**src/rtl/chess_pkg.sv**
```systemverilog
// chess_pkg: shared chess definitions for the pawn move generator.
//   - piece_t   : one signed board byte (white > 0, black < 0, EMPTY = 0)
//   - board_t   : 64 bytes, square s = row*8 + col, row 0 = white back rank
//   - piece code ranges, MAX_PAWN_MOVES, FSM state encoding
//   - helpers classifying a piece relative to the side to move
package chess_pkg;

  typedef logic signed [7:0] piece_t;
  typedef logic [63:0][7:0]  board_t;

  localparam piece_t EMPTY   = 8'sd0;
  localparam piece_t W_PAWN0 = 8'sd1;
  localparam piece_t W_PAWN7 = 8'sd8;
  localparam piece_t W_ROOK0 = 8'sd9;
  localparam piece_t W_KNIGHT0 = 8'sd19;
  localparam piece_t W_BISHOP0 = 8'sd29;
  localparam piece_t W_QUEEN0  = 8'sd39;
  localparam piece_t W_KING    = 8'sd48;
  localparam piece_t B_PAWN0 = -8'sd1;
  localparam piece_t B_PAWN7 = -8'sd8;
  localparam piece_t B_ROOK0 = -8'sd9;
  localparam piece_t B_KNIGHT0 = -8'sd19;
  localparam piece_t B_BISHOP0 = -8'sd29;
  localparam piece_t B_QUEEN0  = -8'sd39;
  localparam piece_t B_KING    = -8'sd48;

  // Promoted queen code = pawn code +/- this offset (3 -> 42, -3 -> -42).
  localparam piece_t QUEEN_OFFSET = 8'sd39;

  localparam int MAX_PAWN_MOVES = 12;

  typedef enum logic [2:0] {
    ST_IDLE  = 3'd0,
    ST_READ  = 3'd1,
    ST_SCAN  = 3'd2,
    ST_WRITE = 3'd3,
    ST_DONE  = 3'd4
  } state_t;

  // side: 0 = white, 1 = black
  function automatic logic is_own_pawn(input piece_t p, input logic side);
    return side ? ((p <= B_PAWN0) && (p >= B_PAWN7))
                : ((p >= W_PAWN0) && (p <= W_PAWN7));
  endfunction

  function automatic logic is_enemy(input piece_t p, input logic side);
    return side ? (p > EMPTY) : (p < EMPTY);
  endfunction

endpackage

```
**src/rtl/pawn_move_rules.sv**
```systemverilog
// pawn_move_rules: combinational pawn move candidates for one square.
// Ports:
//   i_board : full board
//   i_sq    : square under examination
//   i_side  : side to move (0 white, 1 black)
//   o_dst   : candidate destinations [0]=push [1]=double [2]=cap left [3]=cap right
//   o_valid : per-candidate legality (all 0 if i_sq is not an own pawn)
//   o_promo : destination lies on the last row (queen replaces the pawn)
module pawn_move_rules
  import chess_pkg::*;
(
  input  board_t          i_board,
  input  logic [5:0]      i_sq,
  input  logic            i_side,
  output logic [3:0][5:0] o_dst,
  output logic [3:0]      o_valid,
  output logic            o_promo
);

  logic [2:0] w_row;
  logic [2:0] w_col;
  piece_t     w_piece;
  logic       w_own;
  logic       w_can_fwd;
  logic       w_start;
  logic [5:0] w_fwd;
  logic [5:0] w_fwd2;
  logic [5:0] w_left;
  logic [5:0] w_right;
  piece_t     w_f1;
  piece_t     w_f2;
  piece_t     w_cl;
  piece_t     w_cr;

  assign w_row   = i_sq[5:3];
  assign w_col   = i_sq[2:0];
  assign w_piece = piece_t'(i_board[i_sq]);
  assign w_own   = is_own_pawn(w_piece, i_side);

  // A pawn on its far edge row has no forward square; the index arithmetic
  // below may wrap there, but every move is gated by w_can_fwd.
  assign w_can_fwd = i_side ? (w_row != 3'd0) : (w_row != 3'd7);
  assign w_start   = i_side ? (w_row == 3'd6) : (w_row == 3'd1);
  assign w_fwd     = i_side ? (i_sq - 6'd8)  : (i_sq + 6'd8);
  assign w_fwd2    = i_side ? (i_sq - 6'd16) : (i_sq + 6'd16);
  assign w_left    = w_fwd - 6'd1;
  assign w_right   = w_fwd + 6'd1;

  assign w_f1 = piece_t'(i_board[w_fwd]);
  assign w_f2 = piece_t'(i_board[w_fwd2]);
  assign w_cl = piece_t'(i_board[w_left]);
  assign w_cr = piece_t'(i_board[w_right]);

  assign o_dst[0] = w_fwd;
  assign o_dst[1] = w_fwd2;
  assign o_dst[2] = w_left;
  assign o_dst[3] = w_right;

  // Column guards stop diagonal captures wrapping between the a and h files.
  assign o_valid[0] = w_own && w_can_fwd && (w_f1 == EMPTY);
  assign o_valid[1] = w_own && w_start && (w_f1 == EMPTY) && (w_f2 == EMPTY);
  assign o_valid[2] = w_own && w_can_fwd && (w_col != 3'd0) && is_enemy(w_cl, i_side);
  assign o_valid[3] = w_own && w_can_fwd && (w_col != 3'd7) && is_enemy(w_cr, i_side);

  // Every move of a given pawn lands on the same row, so one flag suffices.
  assign o_promo = i_side ? (w_row == 3'd1) : (w_row == 3'd6);

endmodule

```
**src/rtl/pawn.sv**
```systemverilog
// pawn: Avalon-MM pawn move generator.
// Reads a 64-byte board from src, scans squares 0..63 for own pawns and
// writes one full result board per legal move to dst + n*64 (at most
// MAX_PAWN_MOVES boards). A host read stalls until generation is done.
// Ports:
//   clk, rst_n                : clock, asynchronous active-high reset
//   slave_*                   : register interface (0 src, 1 dst+start, 2 side;
//                               any read returns the move count)
//   master_*                  : byte-per-transaction memory master
// Handshakes: a master request (read/write + address + data) is held stable
// while master_waitrequest is 1 and completes on the first cycle it is 0;
// read data is taken on master_readdatavalid, one read outstanding at a time.
module pawn
  import chess_pkg::*;
(
  input  logic        clk,
  input  logic        rst_n,
  output logic        slave_waitrequest,
  input  logic [3:0]  slave_address,
  input  logic        slave_read,
  output logic [31:0] slave_readdata,
  input  logic        slave_write,
  input  logic [31:0] slave_writedata,
  input  logic        master_waitrequest,
  output logic [31:0] master_address,
  output logic        master_read,
  input  logic [31:0] master_readdata,
  input  logic        master_readdatavalid,
  output logic        master_write,
  output logic [31:0] master_writedata
);

  localparam logic [3:0] LAST_MOVE = 4'(MAX_PAWN_MOVES - 1);

  state_t      r_state;
  state_t      w_next;
  logic [31:0] r_src_base;
  logic [31:0] r_dst_base;
  logic        r_side;
  logic [3:0]  r_count;
  board_t      r_board;
  logic [5:0]  r_idx;
  logic        r_rd_wait;
  logic [5:0]  r_sq;
  logic [1:0]  r_cand;
  logic [5:0]  r_mv_src;
  logic [5:0]  r_mv_dst;
  piece_t      r_mv_piece;

  logic [3:0][5:0] w_dst;
  logic [3:0]      w_valid;
  logic            w_promo;
  logic            w_cand_valid;
  logic            w_last_cand;
  logic            w_cfg_write;
  logic            w_rd_data;
  logic            w_wr_accept;
  piece_t          w_pawn;
  piece_t          w_queen;
  logic [7:0]      w_out_byte;
  logic            w_unused;

  pawn_move_rules u_rules (
    .i_board (r_board),
    .i_sq    (r_sq),
    .i_side  (r_side),
    .o_dst   (w_dst),
    .o_valid (w_valid),
    .o_promo (w_promo)
  );

  assign w_cand_valid = w_valid[r_cand];
  assign w_last_cand  = (r_sq == 6'd63) && (r_cand == 2'd3);
  assign w_cfg_write  = slave_write && (r_state == ST_IDLE);
  assign w_rd_data    = (r_state == ST_READ) && r_rd_wait && master_readdatavalid;
  assign w_wr_accept  = (r_state == ST_WRITE) && !master_waitrequest;
  assign w_pawn       = piece_t'(r_board[r_sq]);
  assign w_queen      = r_side ? (w_pawn - QUEEN_OFFSET) : (w_pawn + QUEEN_OFFSET);
  assign w_unused     = ^master_readdata[31:8];

  // Result board byte: source emptied, destination holds the moving piece.
  assign w_out_byte = (r_idx == r_mv_src) ? 8'd0 :
                      (r_idx == r_mv_dst) ? r_mv_piece : r_board[r_idx];

  // State register
  always_ff @(posedge clk or posedge rst_n) begin
    if (rst_n) r_state <= ST_IDLE;
    else       r_state <= w_next;
  end

  // Next-state logic
  always_comb begin
    w_next = r_state;
    case (r_state)
      ST_IDLE:  if (w_cfg_write && (slave_address == 4'd1)) w_next = ST_READ;
      ST_READ:  if (w_rd_data && (r_idx == 6'd63)) w_next = ST_SCAN;
      ST_SCAN: begin
        if (w_cand_valid)     w_next = ST_WRITE;
        else if (w_last_cand) w_next = ST_DONE;
      end
      ST_WRITE: begin
        if (w_wr_accept && (r_idx == 6'd63)) begin
          if ((r_count == LAST_MOVE) || w_last_cand) w_next = ST_DONE;
          else                                       w_next = ST_SCAN;
        end
      end
      ST_DONE:  if (slave_read) w_next = ST_IDLE;
      default:  w_next = ST_IDLE;
    endcase
  end

  // Outputs
  always_comb begin
    master_read       = 1'b0;
    master_write      = 1'b0;
    master_address    = 32'd0;
    master_writedata  = 32'd0;
    slave_waitrequest = 1'b0;
    slave_readdata    = {28'd0, r_count};
    case (r_state)
      ST_READ: begin
        master_read    = !r_rd_wait;
        master_address = r_rd_wait ? 32'd0 : (r_src_base + {26'd0, r_idx});
        slave_waitrequest = slave_read;
      end
      ST_SCAN: slave_waitrequest = slave_read;
      ST_WRITE: begin
        master_write     = 1'b1;
        master_address   = r_dst_base + {22'd0, r_count, 6'd0} + {26'd0, r_idx};
        master_writedata = {24'd0, w_out_byte};
        slave_waitrequest = slave_read;
      end
      default: ;
    endcase
  end

  // Datapath registers
  always_ff @(posedge clk or posedge rst_n) begin
    if (rst_n) begin
      r_src_base <= 32'd0;
      r_dst_base <= 32'd0;
      r_side     <= 1'b0;
      r_count    <= 4'd0;
      r_board    <= '0;
      r_idx      <= 6'd0;
      r_rd_wait  <= 1'b0;
      r_sq       <= 6'd0;
      r_cand     <= 2'd0;
      r_mv_src   <= 6'd0;
      r_mv_dst   <= 6'd0;
      r_mv_piece <= EMPTY;
    end else begin
      case (r_state)
        ST_IDLE: begin
          if (w_cfg_write) begin
            case (slave_address)
              4'd0: r_src_base <= slave_writedata;
              4'd1: begin
                r_dst_base <= slave_writedata;
                r_count    <= 4'd0;
                r_idx      <= 6'd0;
                r_rd_wait  <= 1'b0;
                r_sq       <= 6'd0;
                r_cand     <= 2'd0;
              end
              4'd2: r_side <= slave_writedata[0];
              default: ;
            endcase
          end
        end
        ST_READ: begin
          if (!r_rd_wait && !master_waitrequest) r_rd_wait <= 1'b1;
          if (w_rd_data) begin
            r_board[r_idx] <= master_readdata[7:0];
            r_rd_wait      <= 1'b0;
            r_idx          <= r_idx + 6'd1;
          end
        end
        ST_SCAN: begin
          if (w_cand_valid) begin
            r_mv_src   <= r_sq;
            r_mv_dst   <= w_dst[r_cand];
            r_mv_piece <= w_promo ? w_queen : w_pawn;
            r_idx      <= 6'd0;
          end else begin
            // Walk (square, candidate) pairs in emission order.
            {r_sq, r_cand} <= {r_sq, r_cand} + 8'd1;
          end
        end
        ST_WRITE: begin
          if (w_wr_accept) begin
            r_idx <= r_idx + 6'd1;
            if (r_idx == 6'd63) begin
              r_count        <= r_count + 4'd1;
              {r_sq, r_cand} <= {r_sq, r_cand} + 8'd1;
            end
          end
        end
        default: ;
      endcase
    end
  end

endmodule

```
**config.mk**
```make
export PLATFORM = asap7
export DESIGN_NAME = pawn
export DESIGN_NICKNAME = d
export VERILOG_FILES = /design/src/rtl/chess_pkg.sv /design/src/rtl/pawn_move_rules.sv /design/src/rtl/pawn.sv
export SDC_FILE = /design/constraint.sdc
export NUM_CORES = 2
export LEC_CHECK = 0
export BUFFER_PORTS_ARGS = -buffer_cell BUFx4_ASAP7_75t_R
export CORE_UTILIZATION = 57
export CORNER = BC
export CTS_CLUSTER_DIAMETER = 25
export CTS_CLUSTER_SIZE = 40
export DETAILED_ROUTE_END_ITERATION = 8
export PLACE_DENSITY = 0.86
export SYNTH_ARGS = -nofsm -noshare
export SYNTH_HDL_FRONTEND = slang
export SYNTH_SLANG_ARGS = --single-unit
export TNS_END_PERCENT = 1
```
**constraint.sdc**
```tcl
# times in ps, capacitances in fF
create_clock -name clk -period 1250 [get_ports clk]
set_clock_uncertainty 15 [all_clocks]
set_input_delay 125 -clock clk [delete_from_list [all_inputs] [get_ports clk]]
set_output_delay 125 -clock clk [all_outputs]
set_load 0.5 [all_outputs]
```
==> reports/metrics.cfg <==
[finish]
syn_to_final_growth_pct = 2.40
nFillCells = 6447
finalInstanceArea_sq_um = 736
fin_util_pct = 58.6
n_antenna_cell = 0
drive_gt1_share_pct = 31.2
finalNetCount = 6082

[worst_setup_path]
crit_path_end_kind = flop
cp-start-kind = flop
cp_slowest_cell = OR3x2
r2r-start = r_sq[1]
cp.buffers_inverters = 3
path_delay_family = simple AND/OR/NAND/NOR gates
arrival_ps = 910
reg2reg_depth = 14
r2r_end = r_sq[2]
crit_fanout = 124
cp_cell_sequence = BUFx6f, BUFx6f, BUFx6f, OA211x2, OR3x1, AO222x2, OR5x1, OA211x2, OA211x2, OR4x1, OR3x1, OR3x2, NAND3x1, AO32x1
critPathRequiredTime_ps = 1307
cp_slowest_stage_delay_ps = 70
critPathKind = reg -> reg
r2r_slack_ps = 397

[timing]
whs_ps = 25.2
grt_setup_unrepaired = no
setup-tns-final_ps = 0
slew_viol_final = 203
maxSlewHeadroom_pct = -36.9
finalHoldViolations = 0
period_share_pct = 68.3
worst_slew_pin_slew_ps = 438
setup_viol = 0
layout_min_cycle_time_ps = 853
fmax_mhz = 1170

[worst_hold_path]
hold_path.class = reg -> reg
hp-start = r_mv_piece[1]
hold_path_end = r_mv_piece[1]
min_path_cells = 1

[clock_tree]
htreeDepth = 1
clock_path_buffers = 3
cts_inserted_buffers = 19
cts-root-buf = BUFx8
clk_pin_slew_ps = 32
holdBufCountCts = 0
cts_resized = 0
postCtsSetupBuffers = 0
cts_tree = built
clock_latency_ps = 90
cts_sinks = 619

[status]
violations = max-slew violations
status = finished, violations left

[die]
start_util_pct = 57.3
die_h_microns = 37.5
io_pins = 173
row_count = 131
core_sq_mm = 0.00125
die_w_microns = 37.5
die_area_sq_mm = 0.00141

[yosys]
ys_seq_area_share_pct = 32.7
yosysMostFrequentCell = NAND2x1
synth_seq_cells = 619
synth.top_cell.area_share_pct = 32.7
synthFlopType = DFFASRHQNx1
synthCells = 5761
yosysTopAreaCell = DFFASRHQNx1
synth_area_leaders = DFFASRHQNx1 (33%), NAND2x1 (11%), OA21x2 (10%)
synthArstFlopShare_pct = 100
yosys.cell_types.count = 46
synth_common_cells = NAND2x1 (898), OA21x2 (728), DFFASRHQNx1 (619)
synth_area_sq_um = 719
syn_avg_cell_area_sq_um = 0.125
yosysWarnings = 1

[drt]
first_iter_violations = 2474
viasPerCell = 9.69
drt_first_pass_iters = 6
antenna_left = 0
drc = 0
totalWireLength_microns = 22300
wire_per_inst_microns = 3.52
dr_total_vias = 61300

[placement]
dpl.hpwl_microns = 14200
place.gp.congestion = 0.677
numPortBuffers = 96
placed_area_sq_um = 729

[global_routing]
grt_max_degree = 134
grt_pass1_vias = 51500
grt_pass1_wl_microns = 31700
overflow = 0
grt_use_total_pct = 18.3

[power_and_ir_drop]
p_per_area_mw_per_mm2 = 4290
leakage_nw = 482
peakVddDrop_v = 0.00322

[flow_run]
max_cap_viol_count = 0

==> cell families after synthesis <==
family | count (synthesis) | share of synthesized area (%)
AO/OA/AOI/OAI | 2185 | 33.3
XOR/XNOR | 82 | 1.83
adder cells (fa/ha/maj) | 15 | 0.325
buffers and inverters | 991 | 8.57
flip-flops | 619 | 32.7
other | 2 | 0.0122
AND/OR/NAND/NOR | 1867 | 23.3
==> metal layers <==
layer / up-vias / routed length (microns) / global-route usage, %
M1: 20200 / - / -
M2: 32100 / 5610 / 39.9
M3: 8040 / 10200 / 35.1
M4: 927 / 5350 / 10.1
M5: 76 / 1030 / 5.02
M6: 12 / 80 / 0.101
M7: - / 43 / 0.284
==> state kept, by name (all words and copies together), names as in the netlist <==
name        flops
r_mv_dst        6
r_mv_src        6
r_rd_wait       1
r_sq            6
r_dst_base     32
r_state         3
r_count         4
r_cand          2
r_idx           6
r_mv_piece      8
r_board       512
r_src_base     32
r_side          1
==> area by class of cell <==
type | count | area (sq um) | share of cell area (%)
clock buffer | 19 | 5.66 | 0.769
clock inverter | 2 | 0.583 | 0.0793
inverter | 388 | 17.2 | 2.33
multi-input combinational | 4149 | 422 | 57.4
sequential | 619 | 235 | 31.9
tap | 328 | 9.56 | 1.30
tie | 671 | 29.3 | 3.99
timing repair buffer | 155 | 16.5 | 2.25
==> placed cells by master, fill, tap and decap left out, types with 67 or more instances in the layout <==
cell type    Yosys  final
INVx1          388    380
DFFASRHQNx1    619    619
TIEHIx1          1    619
AO21x1         530    530
OA21x2         728    728
NAND2x1        898    898
AO32x1          70     70
OR3x1          259    259
OAI21x1         67     67
OA211x2        519    519
BUFx4            0     96
AND2x2         191    191
AND3x1         213    213
NOR2x1          68     68
==> worst max path at each step <==
| stage | start | end | slack, ps | cells after the start |
|---|---|---|---|---|
| CTS | r_idx[1] | master_address[31] | 515 | 15 |
| finish | r_sq[1] | r_sq[2] | 397 | 14 |
| global placement | r_sq[1] | r_sq[2] | 539 | 15 |
| global route | r_sq[1] | r_sq[2] | 466 | 15 |
| floorplan | rst_n | r_board[0] | 514 | 1 |
| detailed placement | r_sq[1] | r_sq[2] | 552 | 15 |
==> power by group <==
group / switching (mW) / internal (mW) / total (mW)
sequential: 0.0998 / 0.636 / 0.736
clock: 0.247 / 0.133 / 0.380
combinational: 1.06 / 0.982 / 2.04
total: 1.40 / 1.75 / 3.15
==> per-stage QoR <==
stage          instances  setup WS, ps  total power [mW]
5_1_grt             6331           466              3.18
4_1_cts             6328           515              3.06
3_3_place_gp        6307           539              2.68
6_report            6331           397              3.15
2_1_floorplan       6430           514              2.41
3_5_place_dp        6307           552              2.70
(Power assumes the default switching activity.)
